### src/rtl/fetch_unit_pkg.sv
// Shared processor definitions used by the fetch path: FSM states, reset PC
// and the word-address increment helper.
package fetch_unit_pkg;

  localparam logic [31:0] RESET_PC_DEFAULT = 32'h0000_0000;

  typedef enum logic [1:0] {
    IDLE = 2'd0,
    REQ  = 2'd1,
    RESP = 2'd2
  } fetch_state_t;

  // Word addressing: the next sequential fetch is one word on, wrapping at 2^32.
  function automatic logic [31:0] pc_next(input logic [31:0] pc);
    return pc + 32'd1;
  endfunction

endpackage

### src/rtl/fetch_fifo.sv
// Small power-of-two FIFO holding fetched {pc, instr} pairs; a synchronous
// flush empties it and takes priority over a simultaneous push.
module fetch_fifo #(
  parameter int WIDTH = 64,
  parameter int DEPTH = 2
) (
  input  logic                       clk,
  input  logic                       rst_n,
  input  logic                       flush,
  input  logic                       push,
  input  logic [WIDTH-1:0]           push_data,
  input  logic                       pop,
  output logic [WIDTH-1:0]           head_data,
  output logic                       empty,
  output logic [$clog2(DEPTH):0]     count
);

  localparam int AW = $clog2(DEPTH);
  localparam logic [AW:0] DEPTH_C = (AW+1)'(DEPTH);

  logic [WIDTH-1:0] mem_r [DEPTH];
  logic [AW-1:0]    wr_ptr_r;
  logic [AW-1:0]    rd_ptr_r;
  logic [AW:0]      count_r;
  logic             do_push_s;
  logic             do_pop_s;

  assign do_pop_s  = pop & (count_r != {(AW+1){1'b0}});
  assign do_push_s = push & ((count_r != DEPTH_C) | do_pop_s);

  // Storage, pointers and occupancy.
  always_ff @(posedge clk or negedge rst_n) begin
    if (!rst_n) begin
      for (int i = 0; i < DEPTH; i++) begin
        mem_r[i] <= {WIDTH{1'b0}};
      end
      wr_ptr_r <= {AW{1'b0}};
      rd_ptr_r <= {AW{1'b0}};
      count_r  <= {(AW+1){1'b0}};
    end else if (flush) begin
      wr_ptr_r <= {AW{1'b0}};
      rd_ptr_r <= {AW{1'b0}};
      count_r  <= {(AW+1){1'b0}};
    end else begin
      if (do_push_s) begin
        mem_r[wr_ptr_r] <= push_data;
        wr_ptr_r        <= wr_ptr_r + AW'(1);
      end
      if (do_pop_s) begin
        rd_ptr_r <= rd_ptr_r + AW'(1);
      end
      case ({do_push_s, do_pop_s})
        2'b10:   count_r <= count_r + (AW+1)'(1);
        2'b01:   count_r <= count_r - (AW+1)'(1);
        default: count_r <= count_r;
      endcase
    end
  end

  assign head_data = mem_r[rd_ptr_r];
  assign empty     = (count_r == {(AW+1){1'b0}});
  assign count     = count_r;

endmodule

### src/rtl/fetch_unit.sv
// Instruction fetch: one outstanding imem request at a time, responses queued
// for decode, redirects flush the queue and drop any in-flight response.
module fetch_unit
  import fetch_unit_pkg::*;
#(
  parameter logic [31:0] RESET_PC  = RESET_PC_DEFAULT,
  parameter int          BUF_DEPTH = 2
) (
  input  logic        clk,
  input  logic        rst_n,
  input  logic        pc_src,
  input  logic [31:0] target_address,
  output logic        imem_req,
  output logic [31:0] imem_addr,
  input  logic        imem_gnt,
  input  logic        imem_rvalid,
  input  logic [31:0] imem_rdata,
  output logic        if_valid,
  output logic [31:0] if_instr,
  output logic [31:0] if_pc,
  input  logic        if_ready
);

  localparam int CW = $clog2(BUF_DEPTH) + 1;
  localparam logic [CW:0] DEPTH_C = (CW+1)'(BUF_DEPTH);

  fetch_state_t state_r, state_nx_s;
  logic [31:0]  pc_r, pc_nx_s;
  logic [31:0]  resp_addr_r, resp_addr_nx_s;
  logic         discard_r, discard_nx_s;
  logic         imem_req_r;

  logic [63:0]   head_s;
  logic          fifo_empty_s;
  logic [CW-1:0] fifo_count_s;
  logic [CW:0]   occ_s;
  logic          outstanding_s;
  logic          room_s;
  logic          push_s;
  logic          pop_s;

  assign outstanding_s = (state_r == RESP);
  assign occ_s         = {1'b0, fifo_count_s} + (CW+1)'(outstanding_s);
  // A redirect empties the buffer at this edge, so room is guaranteed.
  assign room_s        = pc_src | (occ_s < DEPTH_C);
  assign push_s        = outstanding_s & imem_rvalid & ~discard_r & ~pc_src;
  assign pop_s         = ~fifo_empty_s & if_ready;

  // Next-state, fetch PC and discard-flag computation.
  always_comb begin
    state_nx_s     = state_r;
    pc_nx_s        = pc_r;
    resp_addr_nx_s = resp_addr_r;
    discard_nx_s   = discard_r;
    case (state_r)
      IDLE: begin
        if (room_s) begin
          state_nx_s = REQ;
        end else begin
          state_nx_s = IDLE;
        end
      end
      REQ: begin
        if (imem_gnt) begin
          state_nx_s     = RESP;
          resp_addr_nx_s = pc_r;
          pc_nx_s        = pc_next(pc_r);
          discard_nx_s   = 1'b0;
        end else begin
          state_nx_s = REQ;
        end
      end
      RESP: begin
        if (imem_rvalid) begin
          discard_nx_s = 1'b0;
          state_nx_s   = room_s ? REQ : IDLE;
        end else begin
          state_nx_s = RESP;
        end
      end
      default: begin
        state_nx_s = IDLE;
      end
    endcase
    // Redirect: any response still owed to us (incl. one granted now) is stale.
    if (pc_src) begin
      pc_nx_s = target_address;
      if (((state_r == REQ) && imem_gnt) || ((state_r == RESP) && !imem_rvalid)) begin
        discard_nx_s = 1'b1;
      end else begin
        discard_nx_s = discard_nx_s;
      end
    end else begin
      pc_nx_s = pc_nx_s;
    end
  end

  // Fetch state registers and registered request strobe.
  always_ff @(posedge clk or negedge rst_n) begin
    if (!rst_n) begin
      state_r     <= IDLE;
      pc_r        <= RESET_PC;
      resp_addr_r <= 32'h0000_0000;
      discard_r   <= 1'b0;
      imem_req_r  <= 1'b0;
    end else begin
      state_r     <= state_nx_s;
      pc_r        <= pc_nx_s;
      resp_addr_r <= resp_addr_nx_s;
      discard_r   <= discard_nx_s;
      imem_req_r  <= (state_nx_s == REQ);
    end
  end

  fetch_fifo #(
    .WIDTH (64),
    .DEPTH (BUF_DEPTH)
  ) u_fifo (
    .clk       (clk),
    .rst_n     (rst_n),
    .flush     (pc_src),
    .push      (push_s),
    .push_data ({resp_addr_r, imem_rdata}),
    .pop       (pop_s),
    .head_data (head_s),
    .empty     (fifo_empty_s),
    .count     (fifo_count_s)
  );

  assign imem_req  = imem_req_r;
  assign imem_addr = pc_r;
  assign if_valid  = ~fifo_empty_s;
  assign if_pc     = head_s[63:32];
  assign if_instr  = head_s[31:0];

endmodule

### config.mk
export PLATFORM = ihp-sg13g2
export DESIGN_NAME = fetch_unit
export DESIGN_NICKNAME = d
export VERILOG_FILES = /design/src/rtl/fetch_unit_pkg.sv /design/src/rtl/fetch_fifo.sv /design/src/rtl/fetch_unit.sv
export SDC_FILE = /design/constraint.sdc
export NUM_CORES = 1
export LEC_CHECK = 0
export BUFFER_PORTS_ARGS = -buffer_cell sg13g2_buf_2
export CAP_MARGIN = 25
export CORE_MARGIN = 20
export CORE_UTILIZATION = 52
export DETAILED_ROUTE_END_ITERATION = 8
export GPL_TIMING_DRIVEN = 0
export PLACE_DENSITY = 0.79
export SYNTH_ARGS = -nofsm -noshare
export SYNTH_HDL_FRONTEND = slang
export SYNTH_HIERARCHICAL = 1
export SYNTH_SLANG_ARGS = --single-unit
export TNS_END_PERCENT = 30
### constraint.sdc
create_clock -name clk -period 2.11 [get_ports clk]
set_input_delay 0.1055 -clock clk [delete_from_list [all_inputs] [get_ports clk]]
set_output_delay 0.1055 -clock clk [all_outputs]
set_load 0.05 [all_outputs]
## Yosys cells after proc, flatten, opt, wreduce, memory -nomap -nowiden

Index checks and enable logic that the tools add are counted.

| word-level totals | value |
|---|---|
| register bits | 200 |
| output and inout port bits | 98 |
| word-level logic and storage cells | 79 |
| input bits | 70 |

| operators by class | value |
|---|---|
| mux-type cells | 24 |
| order comparisons | 4 |
| bitwise logic cells | 13 |
| equal/unequal tests | 6 |
| add/subtract/negate cells | 6 |
| reductions and logical operators | 16 |

Operator list:

| cell | count |
|---|---|
| 64-bit 2-to-1 mux | 4 |
| 128-bit bitwise mux | 1 |
| 32-bit 2-to-1 mux | 3 |
| 64-bit demux with 1-bit select | 1 |
| 32-bit by 1-bit adder with 32-bit output, second input constant | 1 |
| 2-bit nonzero test | 5 |
| 1-bit 2-to-1 mux | 9 |
| 1-bit bitwise AND | 6 |
| 2-bit by 1-bit == test with 1-bit output, second input constant | 3 |
| 2-bit 2-to-1 mux | 3 |
| 2-bit case mux with 3 select lines | 1 |
| 2-bit AND reduction | 3 |
| 2-bit == test, second input constant | 2 |
| 2-bit greater-or-equal comparator, second input constant | 2 |
| 2-bit logical NOT | 2 |
| 1-bit NOT with 2-bit output | 2 |
| 2-bit case mux with 2 select lines | 1 |
| 2-bit by 1-bit adder with 3-bit output | 1 |
| 1-bit logical AND | 3 |
| 3-bit by 2-bit less-than comparator with 1-bit output, second input constant | 1 |
| 1-bit NOT | 3 |
| 3-bit nonzero test | 1 |
| 1-bit adder, second input constant | 2 |
| 2-bit by 1-bit adder with 2-bit output, second input constant | 1 |
| 7 further kinds | 8 |

## Logic depth before layout (Yosys ltp)

Gate-level depths: netlist (run 1).

| logic depth | value |
|---|---|
| depth in word-level cells | 9 |
| mapped depth | 9 |
| mapped depth without buffers | 7 |

## By module

Netlist (run 1), hierarchy kept.

Modules (own cells, without submodules):

| module | instances | sequential area each (sq um) | area each (sq um) | cells each |
|---|---|---|---|---|
| fetch_fifo | 1 | 6,466.5 | 10,705.0 | 371 |
| fetch_unit | 1 | 3,282.2 | 5,947.6 | 310 |

## Worst setup path after synthesis (run 1)

OpenSTA, ideal clock, no wires.

| path | value |
|---|---|
| path kind | input-to-reg |
| from | in pc_src |
| to | reg u_fifo/mem_r[100] in the netlist's numbering |
| path buffers | 5 |
| slack | 0.590 ns |
| setup time | 0.122 ns |
| data arrival time | 1.399 ns |
| cell stages on the path | 9 |
| required time | 1.988 ns |
| cells stage by stage | buf_1 buf_1 buf_1 nor3_1 o21ai_1 nor3_2 buf_8 buf_16 mux2_1 |

| between the ends | value |
|---|---|
| longest elaborated chain between the ends | 4 |

RTL lines:

| what | line | text |
|---|---|---|
| from (decl) | fetch_unit.sv:11 | `input logic pc_src,` |
| 1-bit NOT (no source line) | -- |  |
| 1-bit bitwise AND | fetch_unit.sv:46 | `assign push_s = outstanding_s & imem_rvalid & ~discard_r & ~pc_src;` |
| via push_s | fetch_unit.sv:39 | `logic push_s;` |
| 1-bit bitwise AND | fetch_fifo.sv:29 | `assign do_push_s = push & ((count_r != DEPTH_C) \| do_pop_s);` |
| 2-bit AND reduction (no source line) | -- |  |
| to (signal, indexed assignment) | fetch_fifo.sv:35 | `mem_r[i] <= {WIDTH{1'b0}};` |
| to (signal, indexed assignment) | fetch_fifo.sv:46 | `mem_r[wr_ptr_r] <= push_data;` |
| to (decl) | fetch_fifo.sv:21 | `logic [WIDTH-1:0] mem_r [DEPTH];` |

The timed path passes the listed nets, and every way through them passes these cells.
A chain may end at the register's enable or synchronous reset.

## Worst setup path in the final report (run 1)

| path | value |
|---|---|
| from | reg state_r[1] |
| to | reg u_fifo/mem_r[100] in the netlist's numbering |

| between the ends | value |
|---|---|
| longest elaborated chain between the ends | 6 |

RTL lines:

| what | line | text |
|---|---|---|
| from (decl) | fetch_unit.sv:27 | `fetch_state_t state_r, state_nx_s;` |
| from (signal assigned) | fetch_unit.sv:107 | `state_r <= state_nx_s;` |
| 2-bit == test | fetch_unit.sv:42 | `assign outstanding_s = (state_r == RESP);` |
| 1-bit bitwise AND (3 in series) | fetch_unit.sv:46 |  |
| via push_s | fetch_unit.sv:39 |  |
| 1-bit bitwise AND | fetch_fifo.sv:29 |  |
| 2-bit AND reduction (no source line) | -- |  |

The timed path passes the listed nets, and every way through them passes these cells.

==> metrics, run 1 <==
status=finished, violations left; failing checks=fanout limit; Clk pwr share=26.0%; share of total power in combinational logic=21.9%; post-synthesis simple-gate area fraction=7.64%; Max-slew headroom=between 80% and 90%; syn_nets=751; R2R Path Start=state_r[1]$_DFF_PN0_; max-fanout violation count=1; initial core utilization=between 50 and 60%; Mapped Area=0.0167 mm^2; fillcell total=1292; gr usage total=about a tenth; number of global-route vias before repair=7020; Period Utilization, post-route=92.6%; I/O pin count=168; htree depth=5; Ant. Diodes=0; Final ANT Viol Nets=0; compound-gate portion of the synthesized area=3.04%; critical path class=reg -> reg; die area=roughly 0.048 mm^2; Max FO, Critical Path=8; synth-to-layout area growth=28.2%; CP Launch Type=flip-flop; # clock sinks=between 150 and 200; Final Hold Fails=0; Power per Cell Area=612 mW/mm^2; Root Buffer=buf_8; Metal2 WL=17700 um; first-pass GRT wire length=51500 um; n_taps=0; total internal power=9.86 mW; # DRC=0; Max Cap Viol=0; initial antenna violation count=0; Post-Route Skew=0.00599 ns; Post-synth top cells=mux2_1, dfrbpq_1, nand2_1; synthesis-stage register bit count=199; Worst-Margin Slew=0.404 ns; largest family of logic cells by synthesized area=multiplexers; mux cell area share after synthesis=23.7%; Yosys cell types=30; Pre-antenna DRT Iters=4; total wire length=33900 um; mean routed wirelength per cell=32.6 um; gp weighted congestion=0.563; Yosys top cell by area=dfrbpq_1; NumNets Final=~1100; Post-CTS Setup Inserts=0; Worst setup EP type=flip-flop; Syn. warnings=4; unrepaired setup endpoints after global routing=no; total power=13.1 mW; total gr overflow=0; fmax=512 MHz; Post-Place Cells=919; most common cell in the netlist=mux2_1; Clk Latency, worst-skew pair=0.37 ns; Synth top area share=58.5%; initial DRC count=267; CTS buffer count=49; Worst Setup SP=state_r[1]$_DFF_PN0_; Metal3 routed WL=15800 um; Max Used Layer=Metal4; Core Area=around 0.031 mm^2; min-delay src=pc_src; share of post-route cells with drive strength above 1=25.0%; Die X=219 um; row cnt=46; Finished Layout Cells=roughly 1000; Crit path required time=roughly 2.4 ns; CTS tree=built; setup tns final=0 ns; Metal4 wire len=458 um; peak supply drop=12200 uV; Flop pwr share=52.1%; net switching power=around 3.2 mW; vias per cell=6.18; Clock transition at path regs=roughly 0.03 ns; pin count of the biggest net entering global routing=17; port bufs=166; Post-Synthesis Cells=681; Mean Syn Cell Area=24.5 um^2; Seq/Total Area, Yosys=58.5%; Die Y=219 um; Worst EP arrival=2.20 ns; Final Setup Violations=0; top cells by area, synth=dfrbpq_1, mux2_1, o21ai_1, nand2_1, xnor2_1; CTS Buffer Depth=3; Detailed Place HPWL=24600 um; final core occ=68.7%; fin crit period=about 2.0 ns; HP Class=in -> reg; Leak=between 800 and 900 nW; main flop type after synthesis=dfrbpq_1; Sw Share=24.5%; via count=6436; XOR/XNOR Fraction of Synth Area=2.61%; final slew viol count=0
-- metrics by stage --
| step | setup WS, ns | area [um^2] | hold WS [ns] |
|---|---|---|---|
| after CTS | 0.0592 | 21300 | 0.0197 |
| after detailed placement | -0.614 | 18700 | 0.273 |
| after floorplan | 0.590 | 16700 | 0.187 |
| after global routing | 0.00828 | 21300 | 0.0313 |
| after global placement | -0.625 | 18200 | 0.270 |
| final | 0.157 | 21300 | 0.0318 |
-- power groups by stage --
stage	registers, mW	clock network, mW	logic [mW]
3_3_place_gp	6.85	0	2.72
4_1_cts	6.81	3.42	2.88
5_1_grt	6.88	3.59	3.03
6_report	6.80	3.39	2.87
2_1_floorplan	6.82	0	1.89
3_5_place_dp	6.85	0	2.79
-- critical path, cell delays in order, from the launching register on --
cell	delay, ns
dfrbpq_1	0.22
nor2b_1	0.20
nand2_1	0.10
nor3_2	0.16
o21ai_1	0.16
nor3_2	0.14
buf_8	0.12
buf_2	0.22
buf_16	0.13
buf_2	0.16
mux2_1	0.21
-- state kept, by name, summed over array words and instances (netlist names) --
register         cells
u_fifo/wr_ptr_r      1
u_fifo/rd_ptr_r      1
state_r              2
imem_addr           32
resp_addr_r         32
discard_r            1
u_fifo/count         2
u_fifo/mem_r       128
-- worst paths after layout --
path / to / slack [ns] / depth (start not counted)
worst max-delay path: u_fifo/mem_r[100]$_DFFE_PN0P_ / 0.16 / 10
min in group asynchronous: u_fifo/wr_ptr_r$_DFFE_PN0P_ / 0.30 / 3
worst min register to register: resp_addr_r[16]$_DFFE_PN0P_ / 0.31 / 2
worst min-delay path: imem_addr[31]$_DFFE_PN0P_ / 0.03 / 4
max in group asynchronous: u_fifo/mem_r[71]$_DFFE_PN0P_ / 1.10 / 6
worst max register to register: u_fifo/mem_r[100]$_DFFE_PN0P_ / 0.16 / 10
-- logic make-up after synthesis --
kind of cell / after synthesis
AOI/OAI and AO/OA: 53
DFF: 199
buffers and inverters: 53
muxes: 217
xor gates and xnor gates: 30
and+or+nand+nor: 129
-- repair_timing --
item	in CTS	in global routing
endpoints found under the setup margin	72	38
hold endpoints to repair	102	0
resized for setup	3	7
hold buffers	67	0
-- final cells by class --
type	instances	area [um^2]	area share, %
Sequential cell	199	9750	45.7
Buffer	42	691	3.24
Clock inverter	7	38.1	0.179
Multi-Input combinational cell	429	6160	28.9
Clock buffer	49	1500	7.05
Timing Repair Buffer	305	3140	14.7
Inverter	11	59.9	0.281
-- metal layers --
metal	GRT usage [%]	vias to the layer above
Metal1	-	3308
Metal2	23.4	3041
Metal3	15.3	87
Metal4	0	0
Metal5	0	-
-- cell usage in the layout (no fill, tap or decap), types with 12 or more instances in the layout --
master	instances
dlygate4sd3_1	67
o21ai_1	43
buf_8	43
buf_2	177
buf_16	21
xnor2_1	22
buf_1	84
mux2_1	216
inv_1	18
dfrbpq_1	199
nor2_1	12
nand2_1	47
No activity file was read; power rests on OpenSTA's default activity.
==> run 2: changes to the inputs <==
GPL_TIMING_DRIVEN = unset   (was 0)
==> run 2 against run 1 <==
Compared with the run above:
- the flow still finishes with violations (fanout limit)
- critical endpoint is now u_fifo/mem_r[56]$_DFFE_PN0P_
- critical path depth down 2
- register-to-register slack better by 0.12 ns
- clock skew up 0.0012 ns
- largest cell class unchanged
- highest routed layer is now Metal5
- largest power group unchanged
==> metrics, run 2 (synthesized netlist as in run 1, its figures left out) <==
NumNets Final=1093; synth-to-layout area growth=25.1%; share of post-route cells with drive strength above 1=22.9%; port bufs=167; unrepaired setup endpoints after global routing=no; Crit path required time=2.36 ns; initial core utilization=53.6%; Crit path max-delay family=simple AND/OR/NAND/NOR gates; Clk Latency, worst-skew pair=about 0.37 ns; final core occ=67.1%; Power per Cell Area=about 620 mW/mm^2; Max-slew headroom=roughly 81%; total gr overflow=0; most common cell after layout, fill and taps aside=mux2_1; gp weighted congestion=0.571; peak supply drop=between 9000 and 10000 uV; gr usage total=8.70%; Post-Route Skew=0.00720 ns; fmax=545 MHz; slowest cell delay on critical path=about 0.26 ns; final slew viol count=0; n_taps=0; CP Buf/Inv Count=2; Post-CTS Setup Inserts=0; Die X=219 um; Detailed Place HPWL=23600 um; failing checks=fanout limit; max-fanout violation count=1; initial DRC count=232; Ant. Diodes=0; Final Hold Fails=0; row cnt=46; htree depth=5; fin crit period=1.83 ns; pin count of the biggest net entering global routing=17; Biggest register=u_fifo/mem_r; status=finished, violations left; CP Launch Type=flip-flop; Pre-antenna DRT Iters=4; Final Setup Violations=0; Final ANT Viol Nets=0; Post-CTS Resized=0; Max FO, Critical Path=8; footprint of the multi-input gates=0.00615 mm^2; Post-CTS Hold Buffers=66; Leak=809 nW; Core Area=between 0.03 and 0.04 mm^2; Worst EP arrival=2.09 ns; mean routed wirelength per cell=30.6 um; Worst-Margin Slew=0.488 ns; Hold Slack=0.0264 ns; Crit-path slowest cell=buf_1; CTS Buffer Depth=3; max FFs per register=128; CTS buffer count=49; first-pass GRT wire length=47900 um; HP Class=in -> reg; CTS tree=built; register area=between 0.009 and 0.01 mm^2; Period Utilization, post-route=86.9%; die area=0.0479 mm^2; CP cell instances=nor2b_1, nand2_1, nor3_1, o21ai_1, nor3_2, buf_1, buf_1, mux2_1; vias per cell=5.97; critical path class=reg -> reg; number of global-route vias before repair=6778; total wire length=31500 um; # clock sinks=199; most frequent cells in the layout=mux2_1, dfrbpq_1, buf_2, buf_1, dlygate4sd3_1; Max Cap Viol=0; I/O pin count=168; Root Buffer=buf_8; initial antenna violation count=0; # DRC=0; setup tns final=0 ns; Worst setup EP type=flip-flop; Top cell by count, worst path=buf_1; Clock transition at path regs=0.03 ns; via count=6134; fillcell total=1367; Die Y=between 200 and 250 um
-- run 2: cell count changes in the layout (fill, tap and decap cells not counted), sizes merged --
cell | previous run | this run
buf | 329 | 316
dlygate4sd3 | 67 | 66
-- run 2: path summary, 6_finish.rpt --
check,startpoint,end,slack (ns),cells past startpoint
max reg2reg,state_r[1]$_DFF_PN0_,u_fifo/mem_r[56]$_DFFE_PN0P_,0.28,8
max,state_r[1]$_DFF_PN0_,u_fifo/mem_r[56]$_DFFE_PN0P_,0.28,8
min,pc_src,u_fifo/wr_ptr_r$_DFFE_PN0P_,0.03,3
min in group asynchronous,rst_n,u_fifo/mem_r[98]$_DFFE_PN0P_,0.15,2
max in group asynchronous,rst_n,u_fifo/mem_r[26]$_DFFE_PN0P_,1.37,5
min reg2reg,resp_addr_r[16]$_DFFE_PN0P_,resp_addr_r[16]$_DFFE_PN0P_,0.30,2
-- run 2: area by class of cell --
| type | instances | area share, % |
|---|---|---|
| clock buffer | 49 | 7.22 |
| sequential | 199 | 46.8 |
| clock inverter | 7 | 0.183 |
| timing repair buffer | 333 | 16.0 |
| inverter | 11 | 0.287 |
| multi-input combinational | 429 | 29.5 |
-- run 2: power breakdown --
group | switching (mW) | internal (mW) | total (mW)
Clock | 1.11 | 2.26 | 3.37
Sequential | 0.412 | 6.40 | 6.81
Combinational | 1.63 | 1.17 | 2.80
-- run 2: layer usage --
metal	vias up	share of wire (%)	track usage (%)	routed length, um
Metal3	41	46	14.4	14500
Metal2	2813	53	21.1	16700
Metal1	3276	-	-	-
Metal4	4	0.99	0	312
Metal5	-	0.019	0	6
-- run 2: metrics by stage --
stage | std cells | area [um^2] | worst slack (ns) | power (mW)
6_report | 1028 | 20800 | 0.276 | 13.0
5_1_grt | 1028 | 20800 | 0.0968 | 13.5
4_1_cts | 1028 | 20800 | 0.288 | 13.1
3_5_place_dp | 906 | 18200 | 0.281 | 9.61
3_3_place_gp | 906 | 18200 | 0.388 | 9.56
2_1_floorplan | 681 | 16700 | 0.590 | 8.71
-- run 2: worst min-delay path, delay by kind of cell --
family | cells | cell delay, ns
AOI/OAI and AO/OA | 1 | 0.11
and+or+nand+nor | 1 | 0.05
buffers and inverters | 1 | 0.10
==> run 3: changes to the inputs <==
ABC_AREA = 1   (was unset)
PLACE_DENSITY = 0.78   (was 0.79)
==> run 3 against run 2 <==
Compared with the run above:
- critical path type unchanged
- setup slack worse by 0.31 ns
- the run ends with fanout limit, setup timing unresolved
- synthesized cell count is 35% higher
- flip-flop and latch count did not move
==> metrics, run 3 <==
Seq/Total Area, Yosys=56.8%; n_taps=0; final core occ=between 60% and 70%; Crit path max-delay family=simple AND/OR/NAND/NOR gates; fmax=467 MHz; Power per Cell Area=around 610 mW/mm^2; R2R Path Start=imem_addr[1]$_DFFE_PN0P_; vias per cell=between 5 and 6; Leak=between 800 and 900 nW; Root Buffer=buf_8; Post-Synthesis Cells=921; top cells by area, synth=dfrbpq_1, o21ai_1, mux2_1, nand2_1, inv_1; slowest cell delay on critical path=0.20 ns; Clk Latency, worst-skew pair=0.37 ns; max FFs per register=128; Yosys cell types=25; Die Y=222 um; I/O pin count=168; setup tns final=-0.0482 ns; synth-to-layout area growth=23.7%; CP Launch Type=flip-flop; Detailed Place HPWL=24000 um; Mapped Area=0.0172 mm^2; Die X=approximately 220 um; row cnt=between 40 and 50; Finished Layout Cells=1290; failing checks=fanout limit, setup timing; syn_nets=991; Final WS setup=-0.0310 ns; final slew viol count=0; port bufs=167; Period Utilization, post-route=101%; gr usage total=8.84%; total gr overflow=0; first-pass GRT wire length=just over 50000 um; Clock transition at path regs=0.03 ns; Post-Place Cells=around 1200; CP Buf/Inv Count=1; most common cell after layout, fill and taps aside=dfrbpq_1; Crit path required time=roughly 2.4 ns; critical path class=reg -> reg; die area=0.0491 mm^2; initial core utilization=53.2%; peak supply drop=between 7000 and 8000 uV; Mean Syn Cell Area=between 15 and 20 um^2; Synth top area share=~57%; Crit-path slowest cell=dfrbpq_2; htree depth=5; Max-slew headroom=89.9%; fin crit period=2.14 ns; Worst Setup SP=imem_addr[1]$_DFFE_PN0P_; Syn. warnings=4; Final Setup Violations=2; # DRC=0; Core Area=0.0322 mm^2; Ant. Diodes=0; pin count of the biggest net entering global routing=17; Yosys top cell by area=dfrbpq_1; CTS buffer count=49; initial antenna violation count=0; CTS tree=built; Max FO, Critical Path=5; share of post-route cells with drive strength above 1=between 20% and 30%; Final Hold Fails=0; gp weighted congestion=0.552; Final ANT Viol Nets=0; min-delay src=if_ready; main flop type after synthesis=dfrbpq_1; Top cell by count, worst path=nor3_2; via count=7472; CP cell instances=nand2_2, nor3_2, nand4_1, nor3_2, nand4_1, nor3_2, nand4_1, nor3_2, nand4_1, nor3_2, buf_1, nand2_1, nand2_1, nand3_1, nand2_1; Worst-Margin Slew=0.253 ns; CTS Buffer Depth=3; HP Class=in -> reg; unrepaired setup endpoints after global routing=yes; Pre-antenna DRT Iters=4; Post-synth top cells=dfrbpq_1, o21ai_1, nand2_1; most common cell in the netlist=dfrbpq_1; NumNets Final=1355; worst slack, placed=-0.0664 ns; synthesis-stage register bit count=just under 200; Worst setup EP type=flip-flop; Biggest register=u_fifo/mem_r; Post-Route Skew=0.00657 ns; status=finished, violations left; # clock sinks=199; total wire length=32800 um; most frequent cells in the layout=dfrbpq_1, o21ai_1, buf_2, nand2_1, buf_1; number of global-route vias before repair=roughly 7900; max-fanout violation count=1; mean routed wirelength per cell=25.5 um; Worst EP arrival=2.39 ns; initial DRC count=around 290; Max Cap Viol=0
[run 3: final timing paths]
path                                                 to  slack (ns)  cells past startpoint
min reg2reg                u_fifo/mem_r[92]$_DFFE_PN0P_        0.29                      2
max reg2reg                   imem_addr[28]$_DFFE_PN0P_       -0.03                     15
max in group asynchronous      imem_addr[8]$_DFFE_PN0P_        1.06                      5
min                         u_fifo/rd_ptr_r$_DFFE_PN0P_        0.09                      4
max                           imem_addr[28]$_DFFE_PN0P_       -0.03                     15
min in group asynchronous  u_fifo/mem_r[53]$_DFFE_PN0P_        0.31                      2
[run 3: kinds of logic after synthesis]
kind of cell / share of synthesized area, %
DFF: 56.8
buffers and inverters: 9.65
AOI/OAI and AO/OA: 11.6
and+or+nand+nor: 13.1
muxes: 7.61
xor gates and xnor gates: 1.18
[run 3: final cells by class]
| cell class | instances | area, um^2 |
|---|---|---|
| Clock buffer | 49 | 1500 |
| Clock inverter | 7 | 38.1 |
| Fill cell | 1490 | 11000 |
| Inverter | 106 | 581 |
| Multi-Input combinational cell | 564 | 5770 |
| Sequential cell | 199 | 9760 |
| Timing Repair Buffer | 365 | 3580 |
[run 3: worst reg2reg max path: cells and delay by family (launching register included)]
family | cells | stage delay [ns]
flip-flops | 1 | 0.20
AND/OR/NAND/NOR | 14 | 1.72
buffers and inverters | 1 | 0.11
[run 3: routing by layer]
layer,GRT usage (%),up-vias,wire length (um)
Metal1,-,3933,-
Metal3,14.6,93,15300
Metal4,0,0,406
Metal2,21.5,3446,17100
Metal5,0,-,0
[run 3: power by group]
part | switching [mW] | internal [mW] | total, mW
sequential | 0.375 | 6.32 | 6.70
clock | 1.14 | 2.26 | 3.40
combinational | 1.87 | 1.04 | 2.91
[run 3: stage by stage]
stage / hold slack (ns) / area [um^2] / power (mW)
after floorplan: 0.186 / 17200 / 8.68
after global placement: 0.260 / 18500 / 9.49
after detailed placement: 0.261 / 18500 / 9.55
after CTS: 0.0722 / 21100 / 13.0
after global routing: 0.0981 / 21200 / 13.5
final: 0.0944 / 21200 / 13.0
[run 3: repair_timing]
item	in CTS	in global routing
resized for setup	0	6
hold endpoints to repair	102	0
endpoints found under the setup margin	6	11
hold buffers	68	0
setup buffers	1	10
pin swaps	2	2
